## src/rtl/lsu_axil_bridge.sv

```systemverilog
// lsu_axil_bridge
//
// Converts the core LSU's single-outstanding req/gnt/rvalid data interface
// into an AXI4-Lite master for the data RAM's AXI-Lite port. Only one core
// transaction is in flight at a time. A read runs AR then R. A write runs
// AW and W together, then B. Every transaction ends with a one-cycle
// data_rvalid_o pulse that carries the read data and the error flag.
//
// Ports
//   clk_i, rst_ni             clock; asynchronous active-low reset
//   data_req_i / data_gnt_o   core request / same-cycle grant (IDLE or RESP only)
//   data_we_i, data_be_i,
//   data_addr_i, data_wdata_i core request payload
//   data_rvalid_o             one-cycle completion pulse (reads and writes)
//   data_rdata_o              last captured read data (held between reads)
//   data_err_o                SLVERR/DECERR seen; qualified by data_rvalid_o
//   m_ar* / m_r*              AXI-Lite read address / read data channels
//   m_aw* / m_w* / m_b*       AXI-Lite write address / data / response channels
//   dbg_state_o               current FSM state, for checkers
//
// Handshake semantics (all AXI channels): a transfer happens on a rising
// clock edge where valid && ready. The source raises valid without looking
// at ready. Once valid is raised, it and its payload stay stable until that
// transfer. The sink may drive ready freely. On this master, rready and
// bready are high only in R and B.

module lsu_axil_bridge (
    input  logic        clk_i,
    input  logic        rst_ni,

    input  logic        data_req_i,
    output logic        data_gnt_o,
    input  logic        data_we_i,
    input  logic [3:0]  data_be_i,
    input  logic [31:0] data_addr_i,
    input  logic [31:0] data_wdata_i,
    output logic        data_rvalid_o,
    output logic [31:0] data_rdata_o,
    output logic        data_err_o,

    output logic        m_arvalid_o,
    input  logic        m_arready_i,
    output logic [31:0] m_araddr_o,
    output logic [2:0]  m_arprot_o,

    input  logic        m_rvalid_i,
    output logic        m_rready_o,
    input  logic [31:0] m_rdata_i,
    input  logic [1:0]  m_rresp_i,

    output logic        m_awvalid_o,
    input  logic        m_awready_i,
    output logic [31:0] m_awaddr_o,
    output logic [2:0]  m_awprot_o,

    output logic        m_wvalid_o,
    input  logic        m_wready_i,
    output logic [31:0] m_wdata_o,
    output logic [3:0]  m_wstrb_o,

    input  logic        m_bvalid_i,
    output logic        m_bready_o,
    input  logic [1:0]  m_bresp_i,

    output logic [2:0]  dbg_state_o
);

    typedef enum logic [2:0] {
        IDLE = 3'd0,
        AR   = 3'd1,
        R    = 3'd2,
        AW_W = 3'd3,
        B    = 3'd4,
        RESP = 3'd5
    } state_e;

    state_e      state_q, state_d;
    logic [31:0] addr_q, addr_d;
    logic        we_q, we_d;
    logic [3:0]  be_q, be_d;
    logic [31:0] wdata_q, wdata_d;
    logic [31:0] rdata_q, rdata_d;
    logic        err_q, err_d;
    logic        aw_done_q, aw_done_d;
    logic        w_done_q, w_done_d;

    logic        gnt;
    logic        aw_hs, w_hs;

    // A new request is accepted in IDLE and also in RESP. Accepting in RESP
    // overlaps the completion cycle with the next grant, which gives one
    // transaction every 3 cycles against a zero-wait slave.
    assign gnt = data_req_i && (state_q == IDLE || state_q == RESP);

    // In AW_W, each valid drops on its own once its handshake is done.
    assign aw_hs = (state_q == AW_W) && !aw_done_q && m_awready_i;
    assign w_hs  = (state_q == AW_W) && !w_done_q  && m_wready_i;

    always_comb begin
        state_d   = state_q;
        addr_d    = addr_q;
        we_d      = we_q;
        be_d      = be_q;
        wdata_d   = wdata_q;
        rdata_d   = rdata_q;
        err_d     = err_q;
        aw_done_d = aw_done_q;
        w_done_d  = w_done_q;

        unique case (state_q)
            IDLE: ;
            AR: begin
                if (m_arready_i) state_d = R;
            end
            R: begin
                if (m_rvalid_i) begin
                    rdata_d = m_rdata_i;
                    err_d   = m_rresp_i[1];
                    state_d = RESP;
                end
            end
            AW_W: begin
                aw_done_d = aw_done_q | aw_hs;
                w_done_d  = w_done_q  | w_hs;
                if ((aw_done_q || aw_hs) && (w_done_q || w_hs)) state_d = B;
            end
            B: begin
                // A write leaves the read-data register untouched.
                if (m_bvalid_i) begin
                    err_d   = m_bresp_i[1];
                    state_d = RESP;
                end
            end
            RESP: state_d = IDLE;
            default: state_d = IDLE;
        endcase

        // The grant overrides the RESP -> IDLE step.
        if (gnt) begin
            addr_d    = {data_addr_i[31:2], 2'b00};
            we_d      = data_we_i;
            be_d      = data_be_i;
            wdata_d   = data_wdata_i;
            aw_done_d = 1'b0;
            w_done_d  = 1'b0;
            state_d   = data_we_i ? AW_W : AR;
        end
    end

    always_ff @(posedge clk_i or negedge rst_ni) begin
        if (!rst_ni) begin
            state_q   <= IDLE;
            addr_q    <= '0;
            we_q      <= 1'b0;
            be_q      <= '0;
            wdata_q   <= '0;
            rdata_q   <= '0;
            err_q     <= 1'b0;
            aw_done_q <= 1'b0;
            w_done_q  <= 1'b0;
        end else begin
            state_q   <= state_d;
            addr_q    <= addr_d;
            we_q      <= we_d;
            be_q      <= be_d;
            wdata_q   <= wdata_d;
            rdata_q   <= rdata_d;
            err_q     <= err_d;
            aw_done_q <= aw_done_d;
            w_done_q  <= w_done_d;
        end
    end

    assign data_gnt_o    = gnt;
    assign data_rvalid_o = (state_q == RESP);
    assign data_rdata_o  = rdata_q;
    // The error flag only has meaning during the completion pulse.
    assign data_err_o    = (state_q == RESP) && err_q;

    assign m_arvalid_o = (state_q == AR);
    assign m_araddr_o  = addr_q;
    assign m_arprot_o  = 3'b000;
    assign m_rready_o  = (state_q == R);

    assign m_awvalid_o = (state_q == AW_W) && !aw_done_q;
    assign m_awaddr_o  = addr_q;
    assign m_awprot_o  = 3'b000;
    assign m_wvalid_o  = (state_q == AW_W) && !w_done_q;
    assign m_wdata_o   = wdata_q;
    assign m_wstrb_o   = be_q;
    assign m_bready_o  = (state_q == B);

    assign dbg_state_o = state_q;

    // we_q is held for visibility; the FSM path already encodes the direction.
    logic unused_we;
    assign unused_we = we_q;

endmodule

```

## config.mk

```make
export PLATFORM = ihp-sg13g2
export DESIGN_NAME = lsu_axil_bridge
export DESIGN_NICKNAME = d
export VERILOG_FILES = /design/src/rtl/lsu_axil_bridge.sv
export SDC_FILE = /design/constraint.sdc
export NUM_CORES = 1
export LEC_CHECK = 0
export BUFFER_PORTS_ARGS = -buffer_cell sg13g2_buf_2
export CORE_AREA = 20 20 185 139
export CTS_BUF_LIST = sg13g2_buf_4 sg13g2_buf_8
export CTS_CLUSTER_SIZE = 7
export DETAILED_ROUTE_END_ITERATION = 8
export DIE_AREA = 0 0 205 159
export PLACE_DENSITY = 0.76
export SYNTH_ARGS = -nofsm -noshare
export SYNTH_HDL_FRONTEND = slang
export SYNTH_SLANG_ARGS = --single-unit
```

## constraint.sdc

```tcl
create_clock -name clk_i -period 1.1 [get_ports clk_i]
set_input_delay 0.165 -clock clk_i [delete_from_list [all_inputs] [get_ports clk_i]]
set_output_delay 0.165 -clock clk_i [all_outputs]
set_load 0.03 [all_outputs]
```

==> reports/qor.csv, run 1 <==
metric;value;unit
status;finished, violations left;
failed_checks;fanout limit, setup timing;
synth_area_leaders;dfrbpq_1, mux2_1, buf_1;
drtIter0Drc;188;
initial_core_util;42.86;%
hold_viol;0;
port_buffers;247;
drtPass1Iterations;4;
synth_warnings;1;
syn_to_final_growth;38.69;%
synth-seq-cells;104;
grt_max_degree;17;
slew_violations;0;
cts-root-buf;buf_8;
numCtsBuffers;17;
grt_pass1_vias;3690;
yosys.area.top_type_share;63.67;%
cp_max_fo;5;
seq_area_frac_synth;63.67;%
final_net_count;713;
setup_tns;-0.02116;ns
crit_arrival;0.96;ns
cp-start-kind;register;
core;18670;um^2
die_area;32600;um^2
power;18.12;mW
final_util;59.44;%
post-route-period-util;101.8;%
critPathKind;reg2out;
max_freq;0.8927;GHz
track_usage;7.870;%
cts_tree;built;
netSwitchingFraction;31.79;%
nFillCells;912;
syn_area;8002;um^2
avgSynthCellArea;25.32;um^2
drcViolationCount;0;
internal_power;12.36;mW
antenna_found_initial;0;
ir_worst_vdd;0.01536;V
p_leak;575.9;nW
place_congestion;0.6182;
setup.worst_path.end_class;output pin;
netlist.top_cell.by_area;dfrbpq_1;
drv_cap;0;
ioPinCount;262;
hpwl;16.33;mm
fin_skew;0.002749;ns
syn_inst;316;
grt_pass1_wl;28.25;mm
fp.dieW;205;um
rows;30;
htreeDepth;4;
cts.sinks;104;
rsz0062_at_grt;true;
synth.distinct_cells;23;
post-route-min-period;1.120;ns
setup_slack;-0.02016;ns
hold_ws;0.1244;ns
drive_above_1_share;51.65;%
cts_buffer_depth;2;
drv_fanout;1;
required;0.94;ns
routed_via_density;5.378;
switchingPower;5.761;mW
seq_power_share;46.8;%
finalSetupViolCount;2;
diodes;0;
die_h;159;um
slew_headroom;90.95;%
p_per_area;1633;nW/um^2
worst_slew_pin_slew;0.2269;ns
avgRoutedWirePerCell;32.61;um
clock_latency;0.23;ns
hp-class;in2reg;
tap_cells;0;
p_comb_share;42.0;%
globalRouteOverflowTotal;0;
vias;3259;
p_clk_share;11.2;%
path_clk_slew;0.03;ns
wl;19.76;mm
ant_nets;0;
## final cells by class
| cell class | instances | area [um^2] | area share [%] |
|---|---|---|---|
| Clock inverter | 8 | 43.55 | 0.3924 |
| Clock buffer | 17 | 401.0 | 3.613 |
| Inverter | 5 | 41.73 | 0.3761 |
| Multi-Input combinational cell | 152 | 2312 | 20.83 |
| Tie cell | 10 | 72.58 | 0.6540 |
| Sequential cell | 104 | 5100 | 45.96 |
| Timing Repair Buffer | 310 | 3126 | 28.17 |
## power by group through the flow
stage | Combinational [mW] | Sequential, mW | Clock, mW
global placement | 7.17 | 8.47 | 0
finish | 7.61 | 8.48 | 2.04
global route | 7.99 | 8.64 | 2.20
detailed placement | 7.24 | 8.52 | 0
CTS | 7.39 | 8.50 | 2.09
floorplan | 3.09 | 10.0 | 0
## cell usage in the layout (no fill, tap or decap), types with 6 or more instances in the layout
cell,instances
buf_2,254
dfrbpq_1,101
mux2_1,100
buf_8,37
buf_1,28
inv_1,11
tielo,10
nor2_1,7
nand2_1,7
buf_4,7
o21ai_1,6
a21oi_1,6
## registers in the layout, summed over array words and instances (netlist names)
name / flops
aw_done_q: 1
data_rdata_o: 32
dbg_state_o: 3
err_q: 1
m_araddr_o: 30
m_wdata_o: 32
m_wstrb_o: 4
w_done_q: 1
## cell usage after synthesis (all sizes together)
library cell,n
nand3,1
or2,1
nor2,8
o21ai,6
dfrbpq,104
a22oi,3
tielo,1
nor3,3
buf,54
inv,5
a21o,1
nand2,8
nor2b,4
mux2,100
nand2b,6
a221oi,1
a21oi,6
and2,4
## repair_timing
item | 4_1_cts | 5_1_grt
setup endpoints to repair | 6 | 94
setup buffers | 10 | 8
resized for setup | 17 | 26
pin swaps | 2 | 3
hold buffers | 0 | 0
## critical path, stage by stage, from the launching register on
cell      delay (ns)
dfrbpq_2        0.21
nand2b_1        0.09
nand3_1         0.13
buf_8           0.12
buf_16          0.07
inv_8           0.02
buf_8           0.07
## cells by family (layout without fill, tap and decap cells)
family | count (synthesis) | count (layout) | share of synthesized area [%]
buf+inv | 59 | 340 | 7.596
other cells | 1 | 10 | 0.09070
mux | 100 | 100 | 22.68
compound gates | 17 | 17 | 2.107
simple gates | 35 | 35 | 3.855
flops | 104 | 104 | 63.67
## path summary, 6_finish.rpt
check,start,end,slack (ns),depth (start not counted)
max,dbg_state_o[2],data_gnt_o,-0.02,6
min,m_rdata_i[19],data_rdata_o[19],0.12,2
max reg2reg,dbg_state_o[2],m_wdata_o[24],0.02,7
min reg2reg,data_rdata_o[8],data_rdata_o[8],0.32,1
max in group asynchronous,rst_ni,data_rdata_o[7],0.46,3
min in group asynchronous,rst_ni,data_rdata_o[18],0.20,1
## per-stage QoR
step                      cells  setup slack, ns  cell area (um^2)
after floorplan             325          0.03730              8067
after global placement      565          0.01215             10300
after detailed placement    565         0.005051             10300
after CTS                   599         -0.02900             10890
after global routing        606         -0.07808             11100
final                       606         -0.02016             11100
## metal layers
metal / share of wire [%] / up-vias / wire [um] / global-route usage (%)
Metal5: 0 / - / 0 / 0
Metal2: 49 / 1508 / 9690 / 17.74
Metal1: - / 1698 / - / -
Metal3: 50 / 53 / 9831 / 14.08
Metal4: 1.2 / 0 / 239 / 0
(Power assumes the default switching activity.)
==> inputs of run 2 (changes only) <==
clock period = 1.3 ns   (was 1.1 ns; I/O delays follow)
==> reports/qor.csv, run 2 (synthesis results as in run 1) <==
metric;value;unit
status;finished, violations left;
failed_checks;fanout limit;
crit_family;buffers and inverters;
slew_headroom;90.68;%
slowest_stage;dfrbpq_2;
worst_slew_pin_slew;0.2336;ns
globalRouteOverflowTotal;0;
drv_cap;0;
setup_tns;0;ns
cts_hold_buf;0;
cp_cell_sequence;nand2b_2 > nand3_1 > buf_8 > buf_8 > inv_1 > buf_2;
routed_via_density;5.264;
drive_above_1_share;48.82;%
crit_buf_inv;4;
cts-root-buf;buf_8;
required;1.11;ns
post-route-min-period;1.221;ns
fp.dieW;205;um
ir_worst_vdd;0.01182;V
drtIter0Drc;97;
die_area;32600;um^2
dp_cells;561;
numCtsBuffers;17;
track_usage;7.630;%
cp_max_fo;8;
critPathKind;reg2out;
hold_path_end;data_rdata_o[7];
cts_tree;built;
finalSetupViolCount;0;
wl;19.26;mm
seq_area;5100;um^2
core;18670;um^2
syn_to_final_growth;33.67;%
netSwitchingFraction;32.22;%
grt_pass1_vias;3604;
instances_no_fill;594;
htreeDepth;4;
final_net_count;701;
cts.sinks;104;
place_congestion;0.6169;
die_h;159;um
hp-class;in2reg;
max_freq;0.8190;GHz
ant_nets;0;
diodes;0;
cts_buffer_depth;2;
drcViolationCount;0;
clock_latency;0.23;ns
vias;3127;
ioPinCount;262;
multi_input_area;2306;um^2
drv_fanout;1;
hold_start;m_rdata_i[7];
seq_power_share;48.4;%
worstReg2RegStart;dbg_state_o[2];
cp-start-kind;register;
switchingPower;4.793;mW
post-route-period-util;93.93;%
final_area;10700;um^2
rr_worst_depth;7;
grt_pass1_wl;27.52;mm
initial_core_util;42.86;%
placed_cell_area;10170;um^2
min_path_cells;2;
antenna_found_initial;0;
path_clk_slew;0.03;ns
rsz0062_at_grt;false;
nFillCells;947;
internal_power;10.08;mW
drtPass1Iterations;4;
final_common_cell;buf_2;
rows;30;
rrSetupSlack;0.12;ns
hold_viol;0;
slew_violations;0;
hpwl;16.21;mm
p_comb_share;40.0;%
tap_cells;0;
crit_arrival;1.03;ns
avgRoutedWirePerCell;32.42;um
port_buffers;247;
grt_max_degree;17;
setup.worst_path.end_class;output pin;
cp_common_cell;buf_8;
slowest_delay;0.22;ns
timing.rr.end;m_wdata_o[14];
p_leak;586.8;nW
p_clk_share;11.6;%
p_per_area;1391;nW/um^2
fin_skew;0.004371;ns
crit_start;dbg_state_o[2];
layout_common_cells;buf_2, dfrbpq_1, mux2_1, buf_1, buf_8;
run 2: how the worst max path moves through the flow:
| stage | to | slack [ns] | cells past startpoint |
|---|---|---|---|
| 5_1_grt | data_gnt_o | 0.003 | 6 |
| 3_3_place_gp | m_wdata_o[13] | 0.14 | 7 |
| 6_report | data_gnt_o | 0.08 | 6 |
| 4_1_cts | data_gnt_o | 0.01 | 6 |
| 3_5_place_dp | m_wdata_o[11] | 0.12 | 7 |
| 2_1_floorplan | data_gnt_o | 0.23 | 6 |
run 2: area by class of cell:
| cell class | instances | share of cell area, % |
|---|---|---|
| timing repair buffer | 298 | 25.67 |
| clock inverter | 8 | 0.4071 |
| inverter | 5 | 0.2545 |
| tie | 10 | 0.6785 |
| sequential | 104 | 47.68 |
| multi-input combinational | 152 | 21.56 |
| clock buffer | 17 | 3.749 |
run 2: worst reg2reg max path: cells and delay by family, from the launching register on:
kind	cells	stage delay, ns
buffers and inverters	4	0.44
and+or+nand+nor	2	0.22
DFF	1	0.21
muxes	1	0.19
run 2: per-stage QoR:
step / power, mW / setup WS (ns) / util, % / hold WS [ns]
after global routing: 15.49 / 0.002824 / 57.29 / 0.1243
final: 14.88 / 0.07895 / 57.29 / 0.1530
after detailed placement: 13.17 / 0.1248 / 54.48 / 0.3087
after floorplan: 11.11 / 0.2277 / - / 0.2819
after CTS: 14.93 / 0.009855 / 56.88 / 0.1378
after global placement: 13.06 / 0.1377 / 54.48 / 0.3057
run 2: power groups by stage:
| stage | clock network (mW) | registers (mW) | logic (mW) |
|---|---|---|---|
| finish | 1.72 | 7.20 | 5.96 |
| global route | 1.88 | 7.34 | 6.27 |
| CTS | 1.77 | 7.22 | 5.93 |
| detailed placement | 0 | 7.24 | 5.93 |
| global placement | 0 | 7.19 | 5.87 |
| floorplan | 0 | 8.50 | 2.61 |
run 2: repair_timing:
action,in CTS,in global routing
gates resized for setup,2,5
setup buffers,0,8
pin swaps,0,1
endpoints found under the setup margin,2,5
run 2: routing by layer:
metal	up-vias	wire length [um]	global-route usage, %	part of all wire [%]
Metal4	0	31	0	0.16
Metal5	-	0	0	0
Metal2	1442	9503	16.70	49
Metal3	16	9722	14.04	50
Metal1	1669	-	-	-
==> inputs of run 3 (changes only) <==
CORE_AREA = 20 20 191 143   (was 20 20 185 139)
DIE_AREA = 0 0 211 163   (was 0 0 205 159)
PLACE_DENSITY = 0.71   (was 0.76)
==> reports/qor.csv, run 3 (synthesis results as in run 1) <==
metric;value;unit
status;finished, violations left;
failed_checks;fanout limit;
core;19970;um^2
cts-root-buf;buf_8;
finalSetupViolCount;0;
placed_cell_area;10150;um^2
slowest_delay;0.24;ns
avgRoutedWirePerCell;33.59;um
post-route-period-util;91.89;%
initial_core_util;40.07;%
max_freq;0.8372;GHz
crit_arrival;1.00;ns
netSwitchingFraction;32.26;%
cp-start-kind;register;
grt_max_degree;17;
hold_start;m_rdata_i[20];
ant_nets;0;
required;1.11;ns
critPathKind;reg2out;
drive_above_1_share;48.39;%
rrSetupSlack;0.17;ns
clock_latency;0.23;ns
crit_family;simple AND/OR/NAND/NOR gates;
diodes;0;
cts_tree;built;
cp_cell_sequence;nor2b_1 > buf_1 > nand2_1 > nor2_1 > buf_2;
final_area;10620;um^2
drcViolationCount;0;
final_net_count;696;
vias;3154;
drv_fanout;1;
drtIter0Drc;85;
dr_wl_metal4;91;um
hpwl;16.77;mm
drtPass1Iterations;4;
wl_metal3;9.637;mm
track_usage;7.561;%
crit_buf_inv;2;
slew_violations;0;
metal2_length;10.06;mm
antenna_found_initial;0;
syn_to_final_growth;32.70;%
p_per_area;1396;nW/um^2
min_path_cells;2;
final_common_cell;buf_2;
cp_max_fo;6;
p_comb_share;39.8;%
ioPinCount;262;
rows;31;
timing.rr.end;m_araddr_o[8];
worst_slew_pin_slew;0.2309;ns
slowest_stage;dfrbpq_1;
fp.dieW;211;um
slew_headroom;90.79;%
setup.worst_path.end_class;output pin;
rr_worst_depth;6;
worstReg2RegStart;dbg_state_o[2];
globalRouteOverflowTotal;0;
use_metal2;17.27;%
fin_skew;0.004489;ns
ir_worst_vdd;0.01083;V
die_area;34390;um^2
tap_cells;0;
die_h;163;um
cts_hold_buf;0;
grtUsagemetal3;13.39;%
layout_common_cells;buf_2, dfrbpq_1, mux2_1, buf_1, buf_8;
hold_path_end;data_rdata_o[20];
p_clk_share;11.7;%
grt_pass1_vias;3613;
cts.sinks;104;
port_buffers;247;
path_clk_slew;0.03;ns
grt_pass1_wl;28.44;mm
hold_ws;0.1520;ns
internal_power;10.04;mW
seq_power_share;48.5;%
place_congestion;0.6225;
post-route-min-period;1.195;ns
cts_buffer_depth;2;
grt_util_metal4;0;%
switchingPower;4.782;mW
busiest_layer;Metal2;
htreeDepth;4;
p_leak;666.0;nW
wl;19.79;mm
routed_via_density;5.355;
rsz0062_at_grt;true;
power;14.82;mW
hold_viol;0;
numCtsBuffers;17;
drv_cap;0;
hp-class;in2reg;
-- run 3: metrics by stage --
step | utilization (%) | setup slack [ns] | setup TNS [ns] | instances
4_1_cts | 53.08 | 0.01876 | 0 | 589
3_5_place_dp | 50.85 | 0.1046 | 0 | 564
5_1_grt | 53.18 | -0.004274 | -0.004274 | 589
2_1_floorplan | - | 0.2277 | 0 | 325
3_3_place_gp | 50.85 | 0.1385 | 0 | 564
6_report | 53.18 | 0.1055 | 0 | 589
-- run 3: worst max-delay path by stage --
stage / from / end / cells past startpoint
after floorplan: dbg_state_o[0] / data_gnt_o / 6
after CTS: dbg_state_o[0] / data_gnt_o / 6
final: dbg_state_o[1] / m_awvalid_o / 5
after global routing: dbg_state_o[1] / m_wvalid_o / 5
after detailed placement: dbg_state_o[0] / m_araddr_o[14] / 6
after global placement: data_req_i / m_araddr_o[7] / 7
-- run 3: worst register-to-register path, stage by stage, from the launching register on --
cell and delay (ns):
dfrbpq_2 0.23, nand2b_1 0.13, nand3_1 0.06, buf_4 0.11, buf_2 0.14, buf_2 0.17
mux2_1 0.18
-- run 3: layer usage --
layer,up-vias,part of all wire [%]
Metal1,1658,-
Metal2,1472,51
Metal3,24,49
Metal4,0,0.46
Metal5,-,0
-- run 3: timing repair --
action	4_1_cts	5_1_grt
resized for setup	0	6
endpoints found under the setup margin	0	5
endpoints found under the hold margin	0	0
setup buffers	0	0
-- run 3: area by class of cell --
type	count	area (um^2)
clock inverter	8	43.55
clock buffer	17	401.0
tie	10	72.58
inverter	5	27.22
timing repair buffer	293	2674
fill	1088	9350
multi-input combinational	152	2301
sequential	104	5098
-- run 3: power groups by stage --
stage	logic, mW	clock network (mW)	registers, mW
finish	5.90	1.74	7.19
global route	6.23	1.89	7.34
CTS	5.95	1.79	7.21
detailed placement	5.94	0	7.22
global placement	5.90	0	7.17
floorplan	2.61	0	8.50
